`src/rtl/alu_pkg.sv`:
```
// Shared types and constants for the ALU write-back stage.
package alu_pkg;

  localparam int DATA_W = 8;
  localparam int ADDR_W = 3;

  typedef enum logic [2:0] {
    CMD_ADD  = 3'b000,
    CMD_LSH  = 3'b001,
    CMD_RSH  = 3'b010,
    CMD_NAND = 3'b011,
    CMD_SUB  = 3'b100
  } alu_cmd_e;

  typedef enum logic {
    EMPTY = 1'b0,
    FULL  = 1'b1
  } wb_state_e;

  // NAND has no meaningful carry-out, so only arithmetic and shift commands touch carry.
  function automatic logic cmd_sets_carry(input logic [2:0] cmd);
    return (cmd == CMD_ADD) || (cmd == CMD_LSH) || (cmd == CMD_RSH) || (cmd == CMD_SUB);
  endfunction

  function automatic logic cmd_sets_zp(input logic [2:0] cmd);
    return cmd <= CMD_SUB;
  endfunction

endpackage

```
`src/rtl/alu_flags.sv`:
```
// Carry, zero and parity flag registers; a carry-updating accept beats flag_clr.
module alu_flags
  import alu_pkg::*;
(
  input  logic       clk,
  input  logic       reset,
  input  logic       accept,
  input  logic [2:0] alu_cmd,
  input  logic       sc_o,
  input  logic       zero,
  input  logic       pari,
  input  logic       flag_clr,
  output logic       sc_i,
  output logic       zero_f,
  output logic       pari_f
);

  always_ff @(posedge clk or posedge reset) begin
    if (reset) begin
      sc_i   <= 1'b0;
      zero_f <= 1'b0;
      pari_f <= 1'b0;
    end else begin
      if (accept && cmd_sets_carry(alu_cmd)) begin
        sc_i <= sc_o;
      end else if (flag_clr) begin
        sc_i <= 1'b0;
      end
      if (accept && cmd_sets_zp(alu_cmd)) begin
        zero_f <= zero;
        pari_f <= pari;
      end
    end
  end

endmodule

```
`src/rtl/alu_wb.sv`:
```
// ALU write-back stage: one-entry pipeline register toward the register file,
// flag registers, forwarding of the pending write and a retire counter.
module alu_wb
  import alu_pkg::*;
(
  input  logic              clk,
  input  logic              reset,
  input  logic              ex_valid,
  output logic              ex_ready,
  input  logic [2:0]        alu_cmd,
  input  logic [DATA_W-1:0] rslt,
  input  logic              sc_o,
  input  logic              zero,
  input  logic              pari,
  input  logic [ADDR_W-1:0] dest,
  input  logic              wr_en_i,
  input  logic              flag_clr,
  output logic              sc_i,
  output logic              zero_f,
  output logic              pari_f,
  output logic              wb_valid,
  input  logic              wb_ready,
  output logic [ADDR_W-1:0] wb_addr,
  output logic [DATA_W-1:0] wb_data,
  input  logic [ADDR_W-1:0] fwd_addr,
  output logic              fwd_hit,
  output logic [DATA_W-1:0] fwd_data,
  output logic [7:0]        retire_cnt
);

  // Handshake: a transfer happens on a rising edge where valid and ready are both
  // high; valid never depends on ready, and payload is held while valid && !ready.
  wb_state_e state_q, state_d;
  logic      accept;
  logic      load;
  logic      drain;

  assign ex_ready = (state_q == EMPTY) || wb_ready;
  assign accept   = ex_valid && ex_ready;
  assign load     = accept && wr_en_i;
  assign drain    = (state_q == FULL) && wb_ready;
  assign wb_valid = (state_q == FULL);
  assign fwd_hit  = wb_valid && (fwd_addr == wb_addr);
  assign fwd_data = wb_data;

  always_ff @(posedge clk or posedge reset) begin
    if (reset) state_q <= EMPTY;
    else       state_q <= state_d;
  end

  always_comb begin
    state_d = state_q;
    case (state_q)
      EMPTY: if (load) state_d = FULL;
      FULL: begin
        if (load)          state_d = FULL;
        else if (wb_ready) state_d = EMPTY;
      end
      default: state_d = EMPTY;
    endcase
  end

  always_ff @(posedge clk or posedge reset) begin
    if (reset) begin
      wb_addr    <= '0;
      wb_data    <= '0;
      retire_cnt <= '0;
    end else begin
      if (load) begin
        wb_addr <= dest;
        wb_data <= rslt;
      end
      if (drain) retire_cnt <= retire_cnt + 8'd1;
    end
  end

  alu_flags u_flags (
    .clk      (clk),
    .reset    (reset),
    .accept   (accept),
    .alu_cmd  (alu_cmd),
    .sc_o     (sc_o),
    .zero     (zero),
    .pari     (pari),
    .flag_clr (flag_clr),
    .sc_i     (sc_i),
    .zero_f   (zero_f),
    .pari_f   (pari_f)
  );

endmodule

```
`config.mk`:
```
export PLATFORM = asap7
export DESIGN_NAME = alu_wb
export DESIGN_NICKNAME = d
export VERILOG_FILES = /design/src/rtl/alu_pkg.sv /design/src/rtl/alu_flags.sv /design/src/rtl/alu_wb.sv
export SDC_FILE = /design/constraint.sdc
export NUM_CORES = 1
export LEC_CHECK = 0
export ABC_CLOCK_PERIOD_IN_PS = 515
export BUFFER_PORTS_ARGS = -buffer_cell BUFx2_ASAP7_75t_R
export CAP_MARGIN = 10
export CORE_ASPECT_RATIO = 1.1
export CORE_MARGIN = 0.75
export CORE_UTILIZATION = 49
export CORNER = TC
export DETAILED_ROUTE_END_ITERATION = 10
export GPL_TIMING_DRIVEN = 0
export PLACE_DENSITY = 0.81
export SKIP_CTS_REPAIR_TIMING = 1
export SLEW_MARGIN = 20
export SYNTH_ARGS = -nofsm -noshare
export SYNTH_HDL_FRONTEND = slang
export SYNTH_SLANG_ARGS = --single-unit
```
`constraint.sdc`:
```
# times in ps, capacitances in fF
create_clock -name clk -period 515 [get_ports clk]
set_input_delay 77.25 -clock clk [delete_from_list [all_inputs] [get_ports clk]]
set_output_delay 77.25 -clock clk [all_outputs]
set_load 0.5 [all_outputs]
```
### Word level (Yosys, flattened, before mapping)

Cells that the tools add are included.
W data, S select, Z words.

* bitwise logic cells: 1
* add/subtract/negate cells: 1
* reductions and logical operators: 12
* muxes and demuxes: 6
* order comparisons: 1
* equality and inequality tests: 4

Operator list (count)
* $add A8 B1 Y8 const B: 1
* $logic_and A1 B1 Y1: 6
* $mux W1: 5
* $logic_or A1 B1 Y1: 4
* $eq A3 B1 Y1 const B: 1
* $eq A3 B2 Y1 const B: 1
* $eq A3 B3 Y1: 1
* $eq A3 B3 Y1 const B: 1
* $le A3 B3 Y1 const B: 1
* $logic_not A3 Y1: 1
* $pmux W1 S2: 1
* $reduce_bool A2 Y1: 1
* $not A1 Y1: 1

* register bits after elaboration: 23
* output and inout bits: 33
* logic and storage cells: 32
* input bits: 26

### Logic depth before layout (Yosys ltp)

Gate-level depths: netlist of run 1.

* word-level depth: 6
* gate-level depth with buffers: 5

### Hierarchy

A second synthesis of run 1 with hierarchy kept.

* cell total of the unflattened synthesis: 120
* area total of the unflattened synthesis: 17.000 um2

By module, submodules not included
* alu_wb: cells each 101, area each 14.507 um2, times used 1, seq. area each 7.582 um2
* alu_flags: cells each 19, area each 2.493 um2, times used 1, seq. area each 1.137 um2

### Worst setup path before layout of run 1

OpenSTA, ideal clock, no wires.

* path kind: input to output
* start point: input port fwd_addr[1]
* end point: output port fwd_hit
* path slack: 302.9 ps
* required time: 437.8 ps
* cell stages on the path: 2
* arrival: 134.8 ps
* path through: XOR2x2 -> AND4x1

* longest elaborated chain between the ends: 2

Ends and longest elaborated chain
* start, declared: line alu_wb.sv:25 `input logic [ADDR_W-1:0] fwd_addr,`
* $eq A3 B3 Y1: line alu_wb.sv:43 `assign fwd_hit = wb_valid && (fwd_addr == wb_addr);`
* $logic_and A1 B1 Y1: line alu_wb.sv:43
* end, declared: line alu_wb.sv:26 `output logic fwd_hit,`

Every way passes these cells.

### Final worst setup path of run 1

* start point: register state_q, in the netlist wb_valid
* end point: output port fwd_hit

* longest elaborated chain between the ends: 1

Ends and longest elaborated chain
* start, declared: line alu_wb.sv:33 `wb_state_e state_q, state_d;`
* start signal, assigned: line alu_wb.sv:48 `else state_q <= state_d;`
* $logic_and A1 B1 Y1: line alu_wb.sv:43

Every way passes these cells.

==> results of run 1 <==
## routing by layer
| metal | wire length [um] | vias to the layer above |
|---|---|---|
| M1 | - | 513 |
| M2 | 117 | 687 |
| M3 | 168 | 83 |
| M4 | 41 | 20 |
| M5 | 15 | 0 |
| M6 | 0 | 0 |
| M7 | 0 | - |
## worst max-delay path: cells and delay by family, from the launching register on
| family | cells | cell delay, ps |
|---|---|---|
| buffers and inverters | 3 | 60 |
| DFF | 1 | 67 |
| and+or+nand+nor | 1 | 30 |
## per-stage QoR
stage                     instance area (sq um)  setup WS (ps)
after floorplan                            18.5            303
after global placement                     24.1            264
after detailed placement                   24.1            263
after CTS                                  24.4            232
after global routing                       24.4            225
final                                      24.4            233
## cell type report
type / count / area (sq um) / share of cell area (%)
flip-flops and latches: 23 / 8.72 / 35.7
multi-input cells: 61 / 6.65 / 27.2
repair buffers: 58 / 4.23 / 17.3
well taps: 46 / 1.34 / 5.50
inverters: 26 / 1.15 / 4.72
plain buffers: 11 / 1.02 / 4.18
tie cells: 23 / 1.01 / 4.12
clock buffers: 4 / 0.292 / 1.19
## flip-flops by register name, summed over array words and instances, names as in the netlist
name	flops
u_flags.sc_i	1
u_flags.pari_f	1
wb_valid	1
wb_addr	3
u_flags.zero_f	1
retire_cnt	8
fwd_data	8
## worst max-delay path by stage
stage          endpoint  cells past startpoint   startpoint
2_1_floorplan   fwd_hit                      2  fwd_addr[1]
3_3_place_gp    fwd_hit                      4  fwd_addr[1]
3_5_place_dp    fwd_hit                      4  fwd_addr[1]
4_1_cts         fwd_hit                      4     wb_valid
5_1_grt         fwd_hit                      4     wb_valid
6_report        fwd_hit                      4     wb_valid
## where the power goes
part | internal, mW | switching, mW | leakage (nW)
clock network | 0.00796 | 0.0153 | 0.273
logic | 0.0471 | 0.0309 | 11.8
registers | 0.0692 | 0.0105 | 4.24
total | 0.124 | 0.0567 | 16.3
## synthesized netlist by cell type (all sizes together) (2+ instances only)
| master | n |
|---|---|
| OR2 | 14 |
| BUF | 11 |
| OR4 | 5 |
| OR3 | 3 |
| DFFASRHQN | 23 |
| OA21 | 16 |
| OR5 | 2 |
| AND4 | 2 |
| XOR2 | 3 |
| INV | 26 |
| NOR2 | 3 |
| XNOR2 | 7 |
## logic make-up after synthesis
logic type,count (synthesis),share of synthesized area [%]
compound gates,19,11.1
xor+xnor,10,9.37
buf+inv,37,12.4
flops,23,49.6
other cells,1,0.249
simple gates,32,17.3
==> results_dict.tcl, run 1 <==
set metrics [dict create \
    area_growth_pct 38.8 \
    drc 0 \
    drt-initial-drc-count 38 \
    critPathArrivalTime_ps 205 \
    vias 1303 \
    holdWs_ps 44.3 \
    slew_headroom_pct 39.6 \
    std_cell_rows 23 \
    holdPathStages 2 \
    cts_root_buf "BUFx2" \
    post-route-period-util_pct 54.8 \
    grt_usage_pct 7.96 \
    numCtsBuffers 3 \
    r2r_cells 5 \
    cts_max_path_buffers 2 \
    final_cell_mix "BUFx2 (70), INVx1 (25), DFFASRHQNx1 (23), TIEHIx1 (23), OA21x2 (16)" \
    port_buffers 58 \
    min_to "fwd_data[4]" \
    setup_viol 0 \
    grt_pass1_vias 1363 \
    num_io_pins 59 \
    synth-seq-cells 23 \
    layout_commonest_cell "BUFx2" \
    min_path_type "input port to register" \
    reg2reg_from "wb_valid" \
    use_m3_pct 16.9 \
    synthArstFlopShare_pct 100 \
    fin_crit_ps 282 \
    ys_dominant_reg_cell "DFFASRHQNx1" \
    grt_max_degree 24 \
    p_per_area_nw_per_um2 7420 \
    status "finished, final reports clean" \
    ir_worst_vdd_v 0.00488 \
    fin_cells 252 \
    yosysSeqAreaShare_pct 49.6 \
    diodes 0 \
    critPathSlowestCell "DFFASRHQNx1" \
    wl_per_cell_um 1.36 \
    synthTopCellsByArea "DFFASRHQNx1 (50%), OA21x2 (9.3%), OR2x2 (7.0%), INVx1 (6.2%), XNOR2x2 (3.6%)" \
    grtUsagem2_pct 15.4 \
    grt-ovfl-total 0 \
    nets 233 \
    dr.pass1.iters 2 \
    yosysWarnings 1 \
    fillers 206 \
    netlist.top_cell.by_area "DFFASRHQNx1" \
    critPathRequiredTime_ps 438 \
    slowest_delay_ps 67 \
    clock_sinks 23 \
    drive_gt1_share_pct 55.3 \
    synth_top_area_share_pct 49.6 \
    fmax_ghz 3.54 \
    grt_pass1_wl_um 577 \
    die_w_um 7.21 \
    core_sq_um 35.2 \
    gp_congestion 0.531 \
    finalMaxSlewViolations 0 \
    drv_cap 0 \
    min_from "rslt[4]" \
    clk_pin_slew_ps 38 \
    die-area_sq_um 56.1 \
    busiest_layer "M3" \
    setup_tns_ps 0 \
    dpl.cell_count 248 \
    postSynthCellCount 122 \
    die_y_um 7.78 \
    vias_per_cell 5.17 \
    ff2ff_setup_slack_ps 299 \
    ys_types 23 \
    fin_skew_ps 4.08 \
    routed_wl_um 343 \
    crit_fanout 10 \
    clock_latency_ps 47 \
    p_leak_nw 16.3 \
    path_class "register to primary output" \
    rsz0062_at_grt "false" \
    startpoint_type "register" \
    fin_total_pwr_mw 0.181 \
    htree_levels 1 \
    avgSynthCellArea_sq_um 0.144 \
    path_cells "BUFx6f > INVx2 > AND4x1 > BUFx2" \
    worstMarginPinSlew_ps 193 \
    dp_hpwl_um 287 \
    initial_core_util_pct 49.9 \
    crit_path_end_kind "primary output" \
    reg2reg_to "fwd_data[2]" \
    syn-cell-area_sq_um 17.6 \
    antenna_left 0 \
    hold_violations 0 \
    cts_tree "built" \
    gr-usage-m4_pct 3.82 \
    final_core_util_pct 69.3 \
]
No activity file was read; power rests on OpenSTA's default activity.
==> inputs of run 2 (changes only) <==
--- a/config.mk
+++ b/config.mk
@@ -5,7 +5,8 @@
 export SDC_FILE = /design/constraint.sdc
 export NUM_CORES = 1
 export LEC_CHECK = 0
-export ABC_CLOCK_PERIOD_IN_PS = 515
+export ABC_AREA = 1
+export ABC_CLOCK_PERIOD_IN_PS = 270
 export BUFFER_PORTS_ARGS = -buffer_cell BUFx2_ASAP7_75t_R
 export CAP_MARGIN = 10
 export CORE_ASPECT_RATIO = 1.1
==> constraint.sdc (replaced) <==
# times in ps, capacitances in fF
create_clock -name clk -period 270 [get_ports clk]
set_input_delay 40.5 -clock clk [delete_from_list [all_inputs] [get_ports clk]]
set_output_delay 40.5 -clock clk [all_outputs]
set_load 0.5 [all_outputs]
==> results_dict.tcl, run 2 <==
set metrics [dict create \
    synthTopCellsByArea "DFFASRHQNx1 (47%), NAND2x1 (8.9%), OA21x2 (6.6%), INVx1 (6.1%), XOR2x2 (6.0%)" \
    htree_levels 1 \
    yosysSeqAreaShare_pct 46.9 \
    std_cell_rows 23 \
    cts_tree "built" \
    postSynthCellCount 132 \
    clock_latency_ps 48 \
    cp_top_family "flip-flops" \
    rsz0062_at_grt "false" \
    numCtsBuffers 3 \
    crit_fanout 3 \
    ys_dominant_reg_cell "DFFASRHQNx1" \
    core_sq_um 36.2 \
    finalMaxSlewViolations 0 \
    port_buffers 58 \
    final_core_util_pct 70.1 \
    min_path_type "input port to register" \
    worstMarginPinSlew_ps 190 \
    synth_common_cells "INVx1 (26), DFFASRHQNx1 (23), NAND2x1 (19)" \
    cts_max_path_buffers 2 \
    syn-cell-area_sq_um 18.6 \
    vias_per_cell 5.19 \
    nets 243 \
    die_w_um 7.37 \
    critPathBufInv 1 \
    fin_skew_ps 4.33 \
    grt_usage_pct 7.94 \
    startpoint_type "register" \
    post-route-period-util_pct 95.9 \
    hold_violations 0 \
    final_cell_mix "BUFx2 (70), INVx1 (26), DFFASRHQNx1 (23), TIEHIx1 (23), NAND2x1 (19)" \
    synth.most_common_cell "INVx1" \
    path_class "register to primary output" \
    fin_crit_ps 259 \
    clock_sinks 23 \
    die_y_um 7.96 \
    path_cells "XOR2x2 > AND4x2 > BUFx2" \
    synthArstFlopShare_pct 100 \
    clk_pin_slew_ps 37 \
    gp_congestion 0.503 \
    drive_gt1_share_pct 47.7 \
    num_io_pins 59 \
    synth_top_area_share_pct 46.9 \
    die-area_sq_um 58.6 \
    routed_wl_um 346 \
    avgSynthCellArea_sq_um 0.141 \
    fin_total_pwr_mw 0.352 \
    grt_pass1_wl_um 575 \
    holdWs_ps 6.89 \
    grt-ovfl-total 0 \
    slowest_delay_ps 78 \
    status "finished, final reports clean" \
    setup_viol 0 \
    critPathSlowestCell "DFFASRHQNx1" \
    cts_root_buf "BUFx2" \
    dr.pass1.iters 2 \
    crit_path_end_kind "primary output" \
    p_leak_nw 16.7 \
    diodes 0 \
    ys_types 22 \
    place_area_sq_um 25.1 \
    p_per_area_nw_per_um2 13800 \
    design_area_sq_um 25.4 \
    setup_tns_ps 0 \
    vias 1359 \
    drv_cap 0 \
    ir_worst_vdd_v 0.0113 \
    wl_per_cell_um 1.32 \
    layout_commonest_cell "BUFx2" \
    grt_pass1_vias 1446 \
    initial_core_util_pct 51.3 \
    grt_max_degree 24 \
    critPathArrivalTime_ps 219 \
    slew_headroom_pct 40.6 \
    drt-initial-drc-count 25 \
    antenna_left 0 \
    dp_hpwl_um 297 \
    netlist.top_cell.by_area "DFFASRHQNx1" \
    drc 0 \
    critPathRequiredTime_ps 230 \
    synth-seq-cells 23 \
    yosysWarnings 1 \
    fmax_ghz 3.86 \
    area_growth_pct 36.7 \
]
[run 2: where the power goes]
part           switching [mW]  internal (mW)
combinational          0.0687         0.0809
sequential             0.0291          0.129
clock                  0.0291         0.0152
[run 2: area by class of cell]
class | count | area, sq um
multi-input combinational | 68 | 7.55
tie | 23 | 1.01
clock buffer | 4 | 0.292
timing repair buffer | 58 | 4.23
tap | 46 | 1.34
buffer | 10 | 0.816
fill | 203 | 10.8
inverter | 30 | 1.44
sequential | 23 | 8.72
[run 2: cells by family (layout without fill, tap and decap cells)]
family	Yosys count	after routing	synth area share, %
AO/OA/AOI/OAI	20	20	11.6
XOR/XNOR	7	7	6.04
buffers and inverters	40	102	12.2
flip-flops	23	23	46.9
other	1	23	0.235
AND/OR/NAND/NOR	41	41	23.0
[run 2: worst min-delay path, stage by stage]
cell and delay [ps]:
BUFx2 16, NAND2x1 12, OAI21x1 8
[run 2: final timing paths]
kind / from / endpoint / slack (ps) / cells after the start
setup / recovery: wb_addr[2] / fwd_hit / 11 / 3
hold / removal: zero / u_flags.zero_f / 7 / 3
setup reg to reg: wb_valid / fwd_data[6] / 51 / 5
hold reg to reg: u_flags.zero_f / u_flags.zero_f / 54 / 1
max in group asynchronous: reset / fwd_data[2] / 203 / 2
min in group asynchronous: reset / u_flags.zero_f / 33 / 2
[run 2: per-stage QoR]
step	worst slack, ps	std cells
after floorplan	69.7	154
after global placement	60.3	258
after detailed placement	57.8	258
after CTS	9.71	262
after global routing	2.58	262
final	11.0	262
[run 2: per-layer routing]
layer / up-vias / track usage (%) / wire length (um)
M2: 710 / 14.2 / 109
M4: 34 / 2.46 / 34
M7: - / 0 / 0
M6: 0 / 0 / 0
M3: 88 / 17.5 / 174
M5: 0 / 4.49 / 28
M1: 527 / - / -
==> inputs of run 3 (changes only) <==
--- a/config.mk
+++ b/config.mk
@@ -9,13 +9,12 @@
 export ABC_CLOCK_PERIOD_IN_PS = 270
 export BUFFER_PORTS_ARGS = -buffer_cell BUFx2_ASAP7_75t_R
 export CAP_MARGIN = 10
-export CORE_ASPECT_RATIO = 1.1
 export CORE_MARGIN = 0.75
 export CORE_UTILIZATION = 49
 export CORNER = TC
 export DETAILED_ROUTE_END_ITERATION = 10
 export GPL_TIMING_DRIVEN = 0
-export PLACE_DENSITY = 0.81
+export PLACE_DENSITY = 0.82
 export SKIP_CTS_REPAIR_TIMING = 1
 export SLEW_MARGIN = 20
 export SYNTH_ARGS = -nofsm -noshare
==> results_dict.tcl, run 3 (synthesis results as in run 2) <==
set metrics [dict create \
    crit_fanout 3 \
    num_io_pins 59 \
    fillers 193 \
    min_from "zero" \
    gp_congestion 0.528 \
    finalMaxSlewViolations 0 \
    critPathRequiredTime_ps 230 \
    nets 243 \
    p_int_mw 0.225 \
    place_ws_ps 58.6 \
    pwr-share-seq_pct 44.9 \
    std_cell_rows 22 \
    crit_path_start "wb_addr[0]" \
    ff2ff_setup_slack_ps 49 \
    fin_crit_ps 258 \
    die_y_um 7.66 \
    drive_gt1_share_pct 47.7 \
    grt_pass1_vias 1418 \
    hold_violations 0 \
    grt_max_degree 24 \
    switching_share_pct 36.0 \
    seq_area_sq_um 8.72 \
    slew_headroom_pct 40.9 \
    combPwrFrac_pct 42.6 \
    layout_commonest_cell "BUFx2" \
    p_per_area_nw_per_um2 13900 \
    design_area_sq_um 25.3 \
    worstMarginPinSlew_ps 189 \
    holdPathStages 3 \
    die-area_sq_um 58.6 \
    core_sq_um 36.2 \
    setup_viol 0 \
    fin_cells 260 \
    drv_cap 0 \
    setup_tns_ps 0 \
    fin_total_pwr_mw 0.351 \
    p_switching_mw 0.127 \
    dr.pass1.iters 2 \
    dp_hpwl_um 289 \
    ir_worst_vdd_v 0.00433 \
    reg2reg_to "fwd_data[3]" \
    reg2reg_from "wb_valid" \
    p_leak_nw 16.7 \
    path_class "register to primary output" \
    startpoint_type "register" \
    post-route-period-util_pct 95.5 \
    grt_usage_pct 7.57 \
    crit_path_end_kind "primary output" \
    dpl.cell_count 256 \
    drt-initial-drc-count 19 \
    port_buffers 58 \
    routed_wl_um 334 \
    final_cell_mix "BUFx2 (70), INVx1 (26), DFFASRHQNx1 (23), TIEHIx1 (23), NAND2x1 (19)" \
    drc 0 \
    place_area_sq_um 25.0 \
    cts_max_path_buffers 2 \
    final_core_util_pct 69.9 \
    holdWs_ps 7.26 \
    numCtsBuffers 3 \
    min_path_type "input port to register" \
    multi_input_area_sq_um 7.55 \
    clk_pin_slew_ps 38 \
    cts_root_buf "BUFx2" \
    area_growth_pct 36.4 \
    clock_sinks 23 \
    initial_core_util_pct 51.2 \
    htree_levels 1 \
    min_to "u_flags.zero_f" \
    vias 1324 \
    fin_skew_ps 4.28 \
    r2r_cells 5 \
    grt-ovfl-total 0 \
    cts_tree "built" \
    antenna_left 0 \
    clkPwrFrac_pct 12.5 \
    critPathArrivalTime_ps 217 \
    rsz0062_at_grt "false" \
    wl_per_cell_um 1.28 \
    clock_latency_ps 47 \
    status "finished, final reports clean" \
    fmax_ghz 3.88 \
    grt_pass1_wl_um 576 \
    diodes 0 \
    die_w_um 7.66 \
    vias_per_cell 5.09 \
    layout_setup_ws_ps 12.1 \
]
==> run 3: cell counts in the layout (fill, tap and decap cells not counted) <==
Identical to the previous run, type by type.
==> run 3: worst max-delay path by stage <==
| stage | endpoint | slack [ps] | cells after the start |
|---|---|---|---|
| 2_1_floorplan | fwd_data[0] | 70 | 5 |
| 3_3_place_gp | fwd_data[2] | 61 | 5 |
| 3_5_place_dp | fwd_data[3] | 59 | 5 |
| 4_1_cts | fwd_hit | 11 | 3 |
| 5_1_grt | fwd_hit | 7 | 3 |
| 6_report | fwd_hit | 12 | 3 |
==> run 3: power by group through the flow <==
stage | combinational [mW] | sequential [mW] | clock [mW]
2_1_floorplan | 0.0999 | 0.158 | 0
3_5_place_dp | 0.151 | 0.162 | 0
3_3_place_gp | 0.148 | 0.160 | 0
5_1_grt | 0.159 | 0.160 | 0.0470
4_1_cts | 0.151 | 0.158 | 0.0450
6_report | 0.150 | 0.158 | 0.0439
==> run 3: worst max-delay path, stage by stage (launching register included) <==
cell,delay (ps)
DFFASRHQNx1,78
XOR2x2,40
AND4x2,34
BUFx2,18
==> run 3: routing by layer <==
layer / wire length (um) / part of all wire (%) / track usage, % / up-vias
M7: 0 / 0 / 0 / -
M1: - / - / - / 527
M4: 28 / 8.4 / 2.30 / 33
M5: 18 / 5.4 / 2.81 / 0
M3: 173 / 52 / 16.4 / 77
M2: 115 / 34 / 15.3 / 687
M6: 0 / 0 / 0 / 0
==> run 3: layout make-up <==
cell class / count / area share [%]
Inverter: 30 / 5.70
Timing Repair Buffer: 58 / 16.7
Multi-Input combinational cell: 68 / 29.8
Tie cell: 23 / 3.97
Sequential cell: 23 / 34.4
Clock buffer: 4 / 1.15
Buffer: 10 / 3.22
Tap cell: 44 / 5.06
